==> src/rtl/irq_pending_ctrl.sv <==
// Eight-source interrupt pending capture with masking, fixed priority (bit 7 highest)
// and a valid/ready presentation of the winning source ID.
module irq_pending_ctrl #(
   parameter bit EDGE_DETECT = 1'b1
) (
   input  logic       clk,
   input  logic       rst,
   input  logic [7:0] req_in,
   input  logic [7:0] mask,
   output logic       irq_valid,
   output logic [2:0] irq_id,
   input  logic       irq_ready,
   output logic [7:0] pending,
   output logic       overflow,
   input  logic       clr_ovf
);

   localparam logic [0:0] IDLE    = 1'b0;
   localparam logic [0:0] PRESENT = 1'b1;

   logic [0:0] state_reg;
   logic [7:0] req_d_reg;
   logic [7:0] pending_reg;
   logic       valid_reg;
   logic [2:0] id_reg;
   logic       ovf_reg;

   logic [7:0] set_vec;
   logic [7:0] clear_vec;
   logic [7:0] pending_next;
   logic [7:0] eligible;
   logic [2:0] winner;
   logic       handshake;
   logic       ovf_hit;

   assign handshake = (state_reg == PRESENT) && irq_ready;
   assign eligible  = pending_reg & ~mask;

   // A new request wins over a same-cycle clear, so it is never lost.
   for (genvar gi = 0; gi < 8; gi++) begin : g_bit
      assign set_vec[gi]      = EDGE_DETECT ? (req_in[gi] & ~req_d_reg[gi]) : req_in[gi];
      assign clear_vec[gi]    = handshake && (id_reg == 3'(gi));
      assign pending_next[gi] = set_vec[gi] | (pending_reg[gi] & ~clear_vec[gi]);
   end

   // In level mode a held line re-sets every cycle, which is not an overflow.
   assign ovf_hit = EDGE_DETECT && (|(set_vec & pending_reg & ~clear_vec));

   always_comb begin
      winner = 3'd0;
      for (int i = 0; i < 8; i++) begin
         if (eligible[i]) winner = 3'(i);
      end
   end

   always_ff @(posedge clk) begin
      if (rst) begin
         state_reg   <= IDLE;
         req_d_reg   <= req_in;
         pending_reg <= 8'h00;
         valid_reg   <= 1'b0;
         id_reg      <= 3'd0;
         ovf_reg     <= 1'b0;
      end else begin
         req_d_reg   <= req_in;
         pending_reg <= pending_next;
         if (clr_ovf)
            ovf_reg <= 1'b0;
         else if (ovf_hit)
            ovf_reg <= 1'b1;
         case (state_reg)
            IDLE: begin
               if (eligible != 8'h00) begin
                  id_reg    <= winner;
                  valid_reg <= 1'b1;
                  state_reg <= PRESENT;
               end
            end
            default: begin
               // The presented ID is held until accepted, whatever the mask does.
               if (irq_ready) begin
                  valid_reg <= 1'b0;
                  state_reg <= IDLE;
               end
            end
         endcase
      end
   end

   assign irq_valid = valid_reg;
   assign irq_id    = id_reg;
   assign pending   = pending_reg;
   assign overflow  = ovf_reg;

endmodule

==> config.mk <==
export PLATFORM = ihp-sg13g2
export DESIGN_NAME = irq_pending_ctrl
export DESIGN_NICKNAME = d
export VERILOG_FILES = /design/src/rtl/irq_pending_ctrl.sv
export SDC_FILE = /design/constraint.sdc
export NUM_CORES = 1
export LEC_CHECK = 0
export ABC_AREA = 1
export BUFFER_PORTS_ARGS = -buffer_cell sg13g2_buf_4
export CORE_UTILIZATION = 29
export CTS_BUF_LIST = sg13g2_buf_8 sg13g2_buf_16
export CTS_CLUSTER_SIZE = 4
export DETAILED_ROUTE_END_ITERATION = 8
export MAX_ROUTING_LAYER = Metal4
export PLACE_DENSITY = 0.6
export SLEW_MARGIN = 20
export SYNTH_ARGS = -nofsm -noshare
export SYNTH_HDL_FRONTEND = slang
export SYNTH_SLANG_ARGS = --single-unit
==> constraint.sdc <==
create_clock -name clk -period 2.5 [get_ports clk]
set_clock_uncertainty 0.1 [all_clocks]
set_input_delay 0 -clock clk [delete_from_list [all_inputs] [get_ports clk]]
set_output_delay 0 -clock clk [all_outputs]
set_load 0.01 [all_outputs]
* Word level (Yosys, flattened, before mapping)
Index checks and enable logic that the tools add are counted.
** Operators by class
- Muxes and demuxes :: 13
- Bitwise operators :: 46
- Reductions and logical operators :: 16
- Equal/unequal tests :: 8
** Operators by type and width (number)
- AND 8 bit :: 3
- NOT 1 bit :: 17
- AND 1 bit :: 16
- NOT 8 bit :: 2
- equality test 3 bit (second input constant) :: 4
- two-way mux 3 bit :: 4
- logical AND 1 bit :: 9
- OR 1 bit :: 8
- nonzero test 8 bit :: 1
- OR reduction 8 bit :: 1
- two-way mux 1 bit :: 7
- equality test 3 x 2 -> 1 bit (second input constant) :: 2
- two-way mux 2 bit :: 2
- AND reduction 2 bit :: 2
- equality test 3 x 1 -> 1 bit (second input constant) :: 1
- zero test 3 bit :: 1
- != test 2 bit (second input constant) :: 1
- nonzero test 2 bit :: 1
- OR reduction 2 bit :: 1
** Storage, ports and cells
- Logic and storage cells :: 89
- Input port bits :: 20
- Register bits after elaboration :: 22

* Longest topological paths before layout
Gate-level depths: netlist of run 1.
- Depth after elaboration :: 9
- Mapped depth :: 10
- Gate-level depth less buffers :: 10

* Worst setup path after synthesis of run 1
No wires, ideal clock.
- Path kind :: flip-flop to flip-flop
- Start :: reg pending_reg[5], in the netlist pending[5]
- End :: reg id_reg[1], in the netlist irq_id[1]
- Clock period less this slack :: 0.939 ns
- Slack :: 1.561 ns
- Library setup time :: 0.126 ns
- Required time :: 2.274 ns
- Stages on the path, launching flop included :: 8
- Data arrival time :: 0.713 ns
- Cell sequence :: dfrbpq_1 nand2_2 o21ai_1 nor2_1 nand3_1 nand2_2 nor2b_1 nor3_2
** Between the ends
- Word-level cells in the longest chain between the ends :: 4
- Elaborated cells between the ends (all ways) :: 6
- Classes of those cells :: mux (3); bitwise (1); reduce/logical (2)
** Ends and longest elaborated chain
- start: declaration :: line 23 : logic [7:0] pending_reg;
- start signal: assignment :: line 66 : pending_reg <= pending_next;
- AND 8 bit * :: line 37 : assign eligible = pending_reg & ~mask;
- two-way mux 3 bit (3 in series) :: line 52 : if (eligible[i]) winner = 3'(i);
- end signal: assignment :: line 74 : id_reg <= winner;
- end: declaration :: line 25 : logic [2:0] id_reg;
Every way passes the cells marked *; elsewhere a longest branch is shown, timed or not.
A chain may end at the register's enable or synchronous reset.

* Worst setup path in the final report of run 1
- Start :: reg state_reg
- End :: reg ovf_reg, in the netlist overflow
** Between the ends
- Word-level cells in the longest chain between the ends :: 5
- Elaborated cells between the ends (all ways) :: 12
- Classes of those cells :: bitwise (2); reduce/logical (10)
** Ends and longest elaborated chain
- start: declaration :: line 21 : logic [0:0] state_reg;
- start signal: assignment :: line 58 : state_reg <= IDLE;
- start signal: assignment :: line 76 : state_reg <= PRESENT;
- start signal: assignment :: line 83 : state_reg <= IDLE;
- logical AND 1 bit * :: line 36 : assign handshake = (state_reg == PRESENT) && irq_ready;
- logical AND 1 bit :: line 42 : assign clear_vec[gi] = handshake && (id_reg == 3'(gi));
- NOT 8 bit * :: line 47 : assign ovf_hit = EDGE_DETECT && (|(set_vec & pending_reg & ~clear_vec));
- AND 8 bit * :: line 47
- OR reduction 8 bit * :: line 47
- end signal: assignment :: line 63 : ovf_reg <= 1'b0;
- end signal: assignment :: line 68 : ovf_reg <= 1'b0;
- end signal: assignment :: line 70 : ovf_reg <= 1'b1;
- end: declaration :: line 26 : logic ovf_reg;
Marked as above.

==> flow_metrics.tcl, run 1 <==
set metrics [dict create \
    switching_share_pct 18.05 \
    area_growth_syn_to_layout_pct 47.00 \
    detail_route.iter0.violations 45 \
    globalRoute.totalOverflow 0 \
    cts_max_level 2 \
    nets 219 \
    timing.final.crit_share_pct 43.40 \
    route.final.wire_length_um 3901 \
    post_synth.cell_area_avg_um2 14.99 \
    clock_slew_at_the_register_clock_pins_of_the_worst_setup_and_hold_paths_ns 0.03 \
    postLayoutCellArea_um2 2843 \
    r2r_setup_slack_ns 1.42 \
    power.density_nw_per_um2 307.3 \
    yosys.cell_types.count 16 \
    floorplan.io_pins 33 \
    tns_ns 0 \
    dpl.hpwl_um 3255 \
    seqPwrFrac_pct 59.3 \
    static-leakage-power_uw 0.2420 \
    crit_fanout 4 \
    finalSetupViolations 0 \
    endpoint_kind "flop" \
    row_count 21 \
    initial_antenna_violation_count 0 \
    max-cap-violations 0 \
    power.internal_uw 715.7 \
    multiInputGateArea_um2 760.2 \
    max_fanout_violation_count 0 \
    tightest_slew_ns 0.1866 \
    num_tap_cells 0 \
    final_antenna_net_count 0 \
    fp.dieH_um 116.7 \
    grt_pass1_vias 1047 \
    power.share.clock_pct 27.5 \
    most_frequent_cells_in_the_layout "buf_4, nor2_1, dfrbpq_1, tiehi, nand2_1" \
    bufs_on_longest_clock_path 2 \
    firstDrtPassIters 3 \
    grt_first_pass_wirelength_um 6328 \
    power.switching_uw 157.7 \
    clock_tree_root "buf_8" \
    groute.usage.overall_pct 6.076 \
    viasPerCell 4.724 \
    ys.warnings.count 1 \
    grt_max_degree 8 \
    floorplan.core_area_um2 6439 \
    timing.slew.headroom_pct 92.56 \
    vdd_ir_drop_max_uv 1343 \
    cts.repair.resized 0 \
    post-route-min-period_ns 1.085 \
    overall_die_area_um2 13610 \
    timing.setup.critical_path_class "flop to flop" \
    syn-instance-count 129 \
    globalplace.congestion 0.6039 \
    holdCritPathClass "primary input to flop" \
    critPathLaunchType "flop" \
    final_count_of_pins_violating_max_slew 0 \
    detailroute.via_count 940 \
    status "complete, no violations" \
    unrepaired_setup_endpoints_after_global_routing "false" \
    clock-sinks 22 \
    post-route-drc-count 0 \
    ys_seq_elements 22 \
    synthesis.area_um2 1934 \
    clk-insertion-delay-late_ns 0.14 \
    antenna-diode-count 0 \
    power.share.combinational_pct 13.1 \
    final_layout_size_suffix_gt1_share_pct 22.61 \
    placed_area_um2 2551 \
    wl_per_cell_um 19.60 \
    cts_inserted_buffers 5 \
    sequential_area_um2 1078 \
    ys_seq_area_share_pct 55.72 \
    worst-endpoint-arrival_ns 1.01 \
    floorplan.initialDensity_pct 30.04 \
    die_w_um 116.7 \
    cts_tree "built" \
    count_of_fill_cells_added_during_filler_insertion 401 \
    worstPathRequired_ns 2.43 \
    port-buffer-count 32 \
    layout.cells.most_common "buf_4" \
    finalHoldViolations 0 \
    timing.fmax_mhz 921.8 \
]
[synthesized netlist by cell type (all sizes together)]
library cell | number | area, µm²
nor2 | 26 | 192.3
nand2 | 23 | 177.8
dfrbpq | 22 | 1078
inv | 14 | 81.65
nor2b | 14 | 127.0
a21oi | 11 | 99.79
nand3 | 6 | 54.43
o21ai | 6 | 54.43
nand2b | 3 | 27.22
a22oi | 1 | 10.85
buf | 1 | 7.258
nor3 | 1 | 16.33
tiehi | 1 | 7.258
[through the flow]
step                      std cells  setup slack (ns)  hold slack [ns]  utilization [%]  total power (µW)
after floorplan                 150             1.561         -0.06777                -             572.5
after global placement          182             1.483        -0.005256            39.62             624.9
final                           199             1.415          0.05221            44.15             873.7
after global routing            199             1.292          0.07856            44.15             913.4
after detailed placement        182             1.433        -0.005120            39.62             628.3
after CTS                       199             1.424          0.04547            44.15             882.0
[cells by family (layout without fill, tap and decap cells)]
| logic type | Yosys count | after routing | synth area share [%] |
|---|---|---|---|
| buf+inv | 15 | 64 | 4.597 |
| compound gates | 18 | 18 | 8.535 |
| simple gates | 73 | 73 | 30.77 |
| other cells | 1 | 22 | 0.3752 |
| flops | 22 | 22 | 55.72 |
[worst max-delay path, stage by stage, from the launching register on]
cell and delay, ns:
dfrbpq_1 0.20, nand2_1 0.12, nor2_2 0.13, a21oi_1 0.12, nand2_1 0.05, nand2_1 0.05
nor2b_1 0.06, nor2b_1 0.11, nor2b_1 0.04
[cell type report]
| cell class | instances | share of cell area, % |
|---|---|---|
| clock buffer | 5 | 4.148 |
| timing repair buffer | 43 | 22.34 |
| tie | 22 | 5.616 |
| multi-input combinational | 91 | 26.74 |
| clock inverter | 2 | 0.3829 |
| sequential | 22 | 37.91 |
| inverter | 14 | 2.872 |
[power groups by stage]
stage          Combinational, µW  Sequential, µW  Clock, µW
2_1_floorplan               51.0             521          0
3_3_place_gp                 103             522          0
3_5_place_dp                 106             523          0
4_1_cts                      116             519        247
5_1_grt                      128             521        264
6_report                     115             518        240
[final timing paths]
path	startpoint	end	depth (start not counted)
min reg2reg	irq_valid$_SDFFE_PP0P_	irq_valid$_SDFFE_PP0P_	2
max	state_reg$_SDFF_PP0_	overflow$_SDFFE_PP0P_	8
min	mask[6]	irq_id[0]$_SDFFE_PP0P_	5
max reg2reg	state_reg$_SDFF_PP0_	overflow$_SDFFE_PP0P_	8
[routing by layer]
metal   vias to the layer above  wire (µm)  track usage (%)
Metal1                      541          -                -
Metal2                      379       2133            10.87
Metal3                       20       1672            7.021
Metal4                        0         95                0
Metal5                        -          0                -
[what timing repair did]
action	4_1_cts	5_1_grt
endpoints found under the hold margin	14	0
setup buffers	0	0
hold buffers	10	0
Note: power is estimated with default switching activity, not from simulation.
==> run 2, diff against run 1 <==
Clock period 2.5 ns to 1.1 ns, I/O delays scaled along.
==> run 2 against run 1 <==
Against the previous run:
- critical path depth shrank 1
- first-iteration DRC count is 51% higher
- sequential power increased by 130%
- final area grew 3.8%
- utilization increased by 1.7 points
- largest power group unchanged
- non-clock buffer count is 7 higher
- hold slack worse by 0.012 ns
==> flow_metrics.tcl, run 2 (synthesis gave the netlist of run 1 again) <==
set metrics [dict create \
    overall_die_area_um2 13610 \
    most_frequent_cells_in_the_layout "buf_4, nor2_1, tiehi" \
    cts_inserted_buffers 5 \
    timing.slew.headroom_pct 93.39 \
    floorplan.io_pins 33 \
    dpl.hpwl_um 3295 \
    floorplan.core_area_um2 6439 \
    count_of_fill_cells_added_during_filler_insertion 407 \
    max_fanout_violation_count 0 \
    dpl_worst_slack_ns 0.02404 \
    detail_route.iter0.violations 68 \
    viasPerCell 4.636 \
    grt_first_pass_wirelength_um 6451 \
    wl_per_cell_um 19.71 \
    post-route-min-period_ns 1.037 \
    vdd_ir_drop_max_uv 7226 \
    total_power_uw 2029 \
    power.density_nw_per_um2 687.2 \
    route.final.wire_length_um 4060 \
    finalHoldViolations 0 \
    firstDrtPassIters 4 \
    layout.core_utilization_pct 45.84 \
    crit_fanout 4 \
    floorplan.initialDensity_pct 30.04 \
    holdCritPathClass "primary input to flop" \
    switching_share_pct 18.68 \
    reg2reg_to "irq_id[1]$_SDFFE_PP0P_" \
    layout.cells.most_common "buf_4" \
    cts_tree "built" \
    die_w_um 116.7 \
    num_tap_cells 0 \
    port-buffer-count 32 \
    final_antenna_net_count 0 \
    power.switching_uw 378.9 \
    clk-insertion-delay-late_ns 0.14 \
    globalRoute.totalOverflow 0 \
    worstPathRequired_ns 1.03 \
    detailroute.via_count 955 \
    worstReg2RegStart "pending[4]$_SDFF_PP0_" \
    bufs_on_longest_clock_path 2 \
    tightest_slew_ns 0.1658 \
    endpoint_kind "flop" \
    timing.setup.critical_path_class "flop to flop" \
    power.internal_uw 1649 \
    post-route-drc-count 0 \
    groute.usage.overall_pct 6.055 \
    unrepaired_setup_endpoints_after_global_routing "true" \
    area_growth_syn_to_layout_pct 52.63 \
    grt_pass1_vias 1052 \
    status "complete, no violations" \
    initial_antenna_violation_count 0 \
    static-leakage-power_uw 0.2348 \
    timing.final.crit_share_pct 94.30 \
    crit_end "irq_id[1]$_SDFFE_PP0P_" \
    r2r_setup_slack_ns 0.06 \
    cts_max_level 2 \
    finalSetupViolations 0 \
    clock-sinks 22 \
    antenna-diode-count 0 \
    critPathLaunchType "flop" \
    final_count_of_pins_violating_max_slew 0 \
    seqPwrFrac_pct 58.6 \
    power.share.combinational_pct 14.1 \
    fp.dieH_um 116.7 \
    worst-endpoint-arrival_ns 0.97 \
    r2r_cells 7 \
    max-cap-violations 0 \
    row_count 21 \
    timing.fmax_mhz 964.1 \
    grt_max_degree 8 \
    clock_slew_at_the_register_clock_pins_of_the_worst_setup_and_hold_paths_ns 0.03 \
    globalplace.congestion 0.6050 \
    nets 226 \
    layout_setup_ws_ns 0.06274 \
    clock_tree_root "buf_8" \
    final_layout_size_suffix_gt1_share_pct 30.58 \
    power.share.clock_pct 27.2 \
    setup.worst_path.start "pending[4]$_SDFF_PP0_" \
]
## run 2: changes by cell type in the layout (fill, tap and decap cells not counted), sizes merged
cell	change
buf	+7
## run 2: worst max-delay path, cell delays in order, from the launching register on
cell,delay [ns]
dfrbpq_2,0.20
inv_4,0.04
o21ai_1,0.09
nor2_1,0.08
nand3_1,0.18
buf_1,0.11
a21oi_1,0.09
nor3_2,0.04
## run 2: repair_timing
item | CTS | global route
setup buffers | 0 | 6
endpoints found under the setup margin | 0 | 5
resized for setup | 0 | 19
endpoints found under the hold margin | 16 | 0
hold buffers | 10 | 0
## run 2: layer usage
layer,share of wire [%],track usage [%],vias up,wire length [µm]
Metal3,40,6.917,21,1631
Metal5,0,-,-,0
Metal4,2.2,0.3157,0,88
Metal1,-,-,554,-
Metal2,58,10.63,380,2340
## run 2: final cells by class
cell class	instances	area, µm²	area share (%)
sequential	22	1090	36.94
clock buffer	5	117.9	3.995
multi-input combinational	91	800.2	27.11
clock inverter	2	10.89	0.3688
timing repair buffer	50	685.8	23.23
tie	22	159.7	5.409
inverter	14	87.09	2.950
## run 2: per-stage QoR
stage	TNS [ns]	hold WS (ns)	area (µm²)	instances
6_report	0	0.03981	2952	206
5_1_grt	-0.06584	0.05384	2952	206
4_1_cts	0	0.04996	2850	200
3_5_place_dp	0	-0.005114	2558	183
3_3_place_gp	0	-0.005193	2558	183
2_1_floorplan	0	-0.06777	2087	150
## run 2: how the worst min path moves through the flow
stage	start	to	slack, ns	depth (start not counted)
after floorplan	req_in[0]	req_d_reg[0]$_DFF_P_	-0.07	0
after global placement	req_in[1]	req_d_reg[1]$_DFF_P_	-0.005	1
after detailed placement	req_in[1]	req_d_reg[1]$_DFF_P_	-0.005	1
after CTS	mask[6]	irq_id[0]$_SDFFE_PP0P_	0.05	5
after global routing	irq_ready	irq_valid$_SDFFE_PP0P_	0.05	4
final	irq_ready	irq_valid$_SDFFE_PP0P_	0.04	4
## run 2: power by group through the flow
stage	combinational, µW	clock, µW	sequential, µW
final	287	553	1190
after global routing	319	603	1200
after CTS	264	560	1180
after detailed placement	241	0	1190
after global placement	237	0	1180
after floorplan	116	0	1190
==> run 3, diff against run 2 <==
Settings changed: ABC_AREA 1 to unset, CORE_AREA set to 20 20 83 86, CORE_UTILIZATION 29 to unset, DIE_AREA set to 0 0 103 106, PLACE_DENSITY 0.6 to 0.86.
==> run 3 against run 2 <==
Against the previous run:
- the run now ends with negative setup slack unresolved
- hold slack worse by 0.0033 ns
- sequential power about the same
- first-iteration DRC count down 41%
- critical path type unchanged
- highest routed layer unchanged
==> flow_metrics.tcl, run 3 <==
set metrics [dict create \
    status "complete, but fails checks" \
    failed_checks "negative setup slack" \
    post_synth.cell_area_avg_um2 17.19 \
    finalSetupViolations 1 \
    timing.slew.headroom_pct 93.05 \
    viasPerCell 5.204 \
    worstPathRequired_ns 1.00 \
    detail_route.iter0.violations 40 \
    initial_antenna_violation_count 0 \
    vdd_ir_drop_max_uv 11210 \
    holdCritPathClass "primary input to flop" \
    ys_seq_elements 22 \
    floorplan.initialDensity_pct 49.18 \
    timing.final.crit_share_pct 100.4 \
    cell_total_after_placement 172 \
    floorplan.io_pins 33 \
    static-leakage-power_uw 0.07755 \
    detailroute.via_count 1020 \
    ys.warnings.count 1 \
    tightest_slew_ns 0.1743 \
    final_antenna_net_count 0 \
    postLayoutCellArea_um2 2936 \
    wirelength_metal2_um 2162 \
    post-route-drc-count 0 \
    synthesis.area_um2 1856 \
    cts_tree "built" \
    area_growth_syn_to_layout_pct 58.16 \
    metal3_wirelength_um 1813 \
    placed_area_um2 2560 \
    clock-sinks 22 \
    synthDominantCellAreaShare_pct 58.07 \
    finalHoldViolations 0 \
    post-route-min-period_ns 1.104 \
    synthMostInstantiatedCell "dfrbpq_1" \
    grt_pass1_vias 1077 \
    row_count 16 \
    layout_setup_ws_ns -0.004483 \
    fp.dieH_um 106 \
    globalRoute.totalOverflow 0 \
    final_count_of_pins_violating_max_slew 0 \
    timing.setup.critical_path_class "flop to flop" \
    globalplace.congestion 0.6337 \
    route.metal4.wl_um 130 \
    grt_max_degree 9 \
    firstDrtPassIters 4 \
    groute.usage.overall_pct 7.905 \
    nets 215 \
    synthTopCellsByArea "dfrbpq_1, nor2_1, nor2b_1, a22oi_1, nand4_1" \
    most_frequent_cells_in_the_layout "buf_4, tiehi, dfrbpq_1" \
    floorplan.core_area_um2 3774 \
    synth_ff_type "dfrbpq_1" \
    wl_per_cell_um 20.95 \
    worst-endpoint-arrival_ns 1.01 \
    max_fanout_violation_count 0 \
    dr_top_layer "Metal4" \
    syn-instance-count 108 \
    port-buffer-count 32 \
    overall_die_area_um2 10920 \
    post-synth-top-area-cell "dfrbpq_1" \
    bufs_on_longest_clock_path 2 \
    endpoint_kind "flop" \
    crit_fanout 6 \
    route.final.wire_length_um 4106 \
    grt_first_pass_wirelength_um 6451 \
    max-cap-violations 0 \
    antenna-diode-count 0 \
    post_layout_instance_count_excluding_filler_cells 196 \
    cts_inserted_buffers 5 \
    clock_tree_root "buf_8" \
    yosys.cell_types.count 23 \
    unrepaired_setup_endpoints_after_global_routing "true" \
    die_w_um 103 \
    clk-insertion-delay-late_ns 0.14 \
    total_power_uw 2027 \
    yosys-top-cells-count "dfrbpq_1, nor2_1, inv_1, nor2b_1, a22oi_1" \
    final_layout_size_suffix_gt1_share_pct 25.51 \
    cts_max_level 2 \
    layout.cells.most_common "buf_4" \
    ys_seq_area_share_pct 58.07 \
    count_of_fill_cells_added_during_filler_insertion 154 \
    num_tap_cells 0 \
    critPathLaunchType "flop" \
    dpl.hpwl_um 3219 \
    clock_slew_at_the_register_clock_pins_of_the_worst_setup_and_hold_paths_ns 0.03 \
    dpl_worst_slack_ns -0.08556 \
    timing.fmax_mhz 905.4 \
    power.density_nw_per_um2 690.6 \
]
[run 3: cell types whose count changed in the layout (fill, tap and decap cells not counted), moves of 4 or more]
cell     delta
a21oi_1     -6
nand2_2     -7
nor2_1     -10
nand2_1    -11
nand4_1     +7
o21ai_1     -4
nand3_1     -5
buf_1       +7
a22oi_1     +7
[run 3: timing repair]
item | 4_1_cts | 5_1_grt
setup buffers | 1 | 4
pin swaps | 2 | 6
setup endpoints to repair | 4 | 5
hold endpoints to repair | 19 | 0
hold buffers | 11 | 0
gates resized for setup | 1 | 5
[run 3: through the flow]
stage               hold WS (ns)  utilization [%]   TNS (ns)
detailed placement     -0.003739            67.84    -0.1825
CTS                      0.02693            76.49          0
finish                   0.03653            77.79  -0.004483
global placement       -0.004409            67.84  -0.005964
floorplan               -0.06777                -   -0.02078
global route             0.04729            77.79    -0.1322
[run 3: critical path, cell delays in order (launching register included)]
cell and delay (ns):
dfrbpq_2 0.18, nor2b_2 0.09, or4_1 0.21, o21ai_1 0.10, buf_2 0.12, nor2_1 0.05
a221oi_1 0.11
[run 3: power by group]
group | total, µW | switching, µW | internal, µW
clock network | 557 | 214 | 343
registers | 1170 | 24.4 | 1150
logic | 295 | 126 | 169
total | 2030 | 364 | 1660
[run 3: logic make-up after synthesis]
kind of cell | after synthesis | synth area share, %
AOI/OAI and AO/OA | 16 | 8.881
buffers and inverters | 11 | 3.324
DFF | 22 | 58.07
other | 1 | 0.3911
and+or+nand+nor | 58 | 29.33
[run 3: final cells by class]
| type | count | area, µm² | area share (%) |
|---|---|---|---|
| sequential | 22 | 1087 | 37.02 |
| timing repair buffer | 60 | 771.1 | 26.27 |
| multi-input combinational | 74 | 729.4 | 24.85 |
| tie | 22 | 159.7 | 5.439 |
| clock buffer | 5 | 117.9 | 4.017 |
| inverter | 10 | 54.43 | 1.854 |
| clock inverter | 3 | 16.33 | 0.5562 |
[run 3: final timing paths]
path	endpoint	start	depth (start not counted)	slack (ns)
max	irq_id[0]$_SDFFE_PP0P_	pending[5]$_SDFF_PP0_	6	-0.004
min	irq_id[0]$_SDFFE_PP0P_	mask[7]	4	0.04
max reg2reg	irq_id[0]$_SDFFE_PP0P_	pending[5]$_SDFF_PP0_	6	-0.004
min reg2reg	irq_id[2]$_SDFFE_PP0P_	irq_id[2]$_SDFFE_PP0P_	2	0.25
[run 3: per-layer routing]
layer / track usage, % / vias to the layer above
Metal5: - / -
Metal4: 0 / 0
Metal3: 9.052 / 26
Metal2: 14.21 / 449
Metal1: - / 545
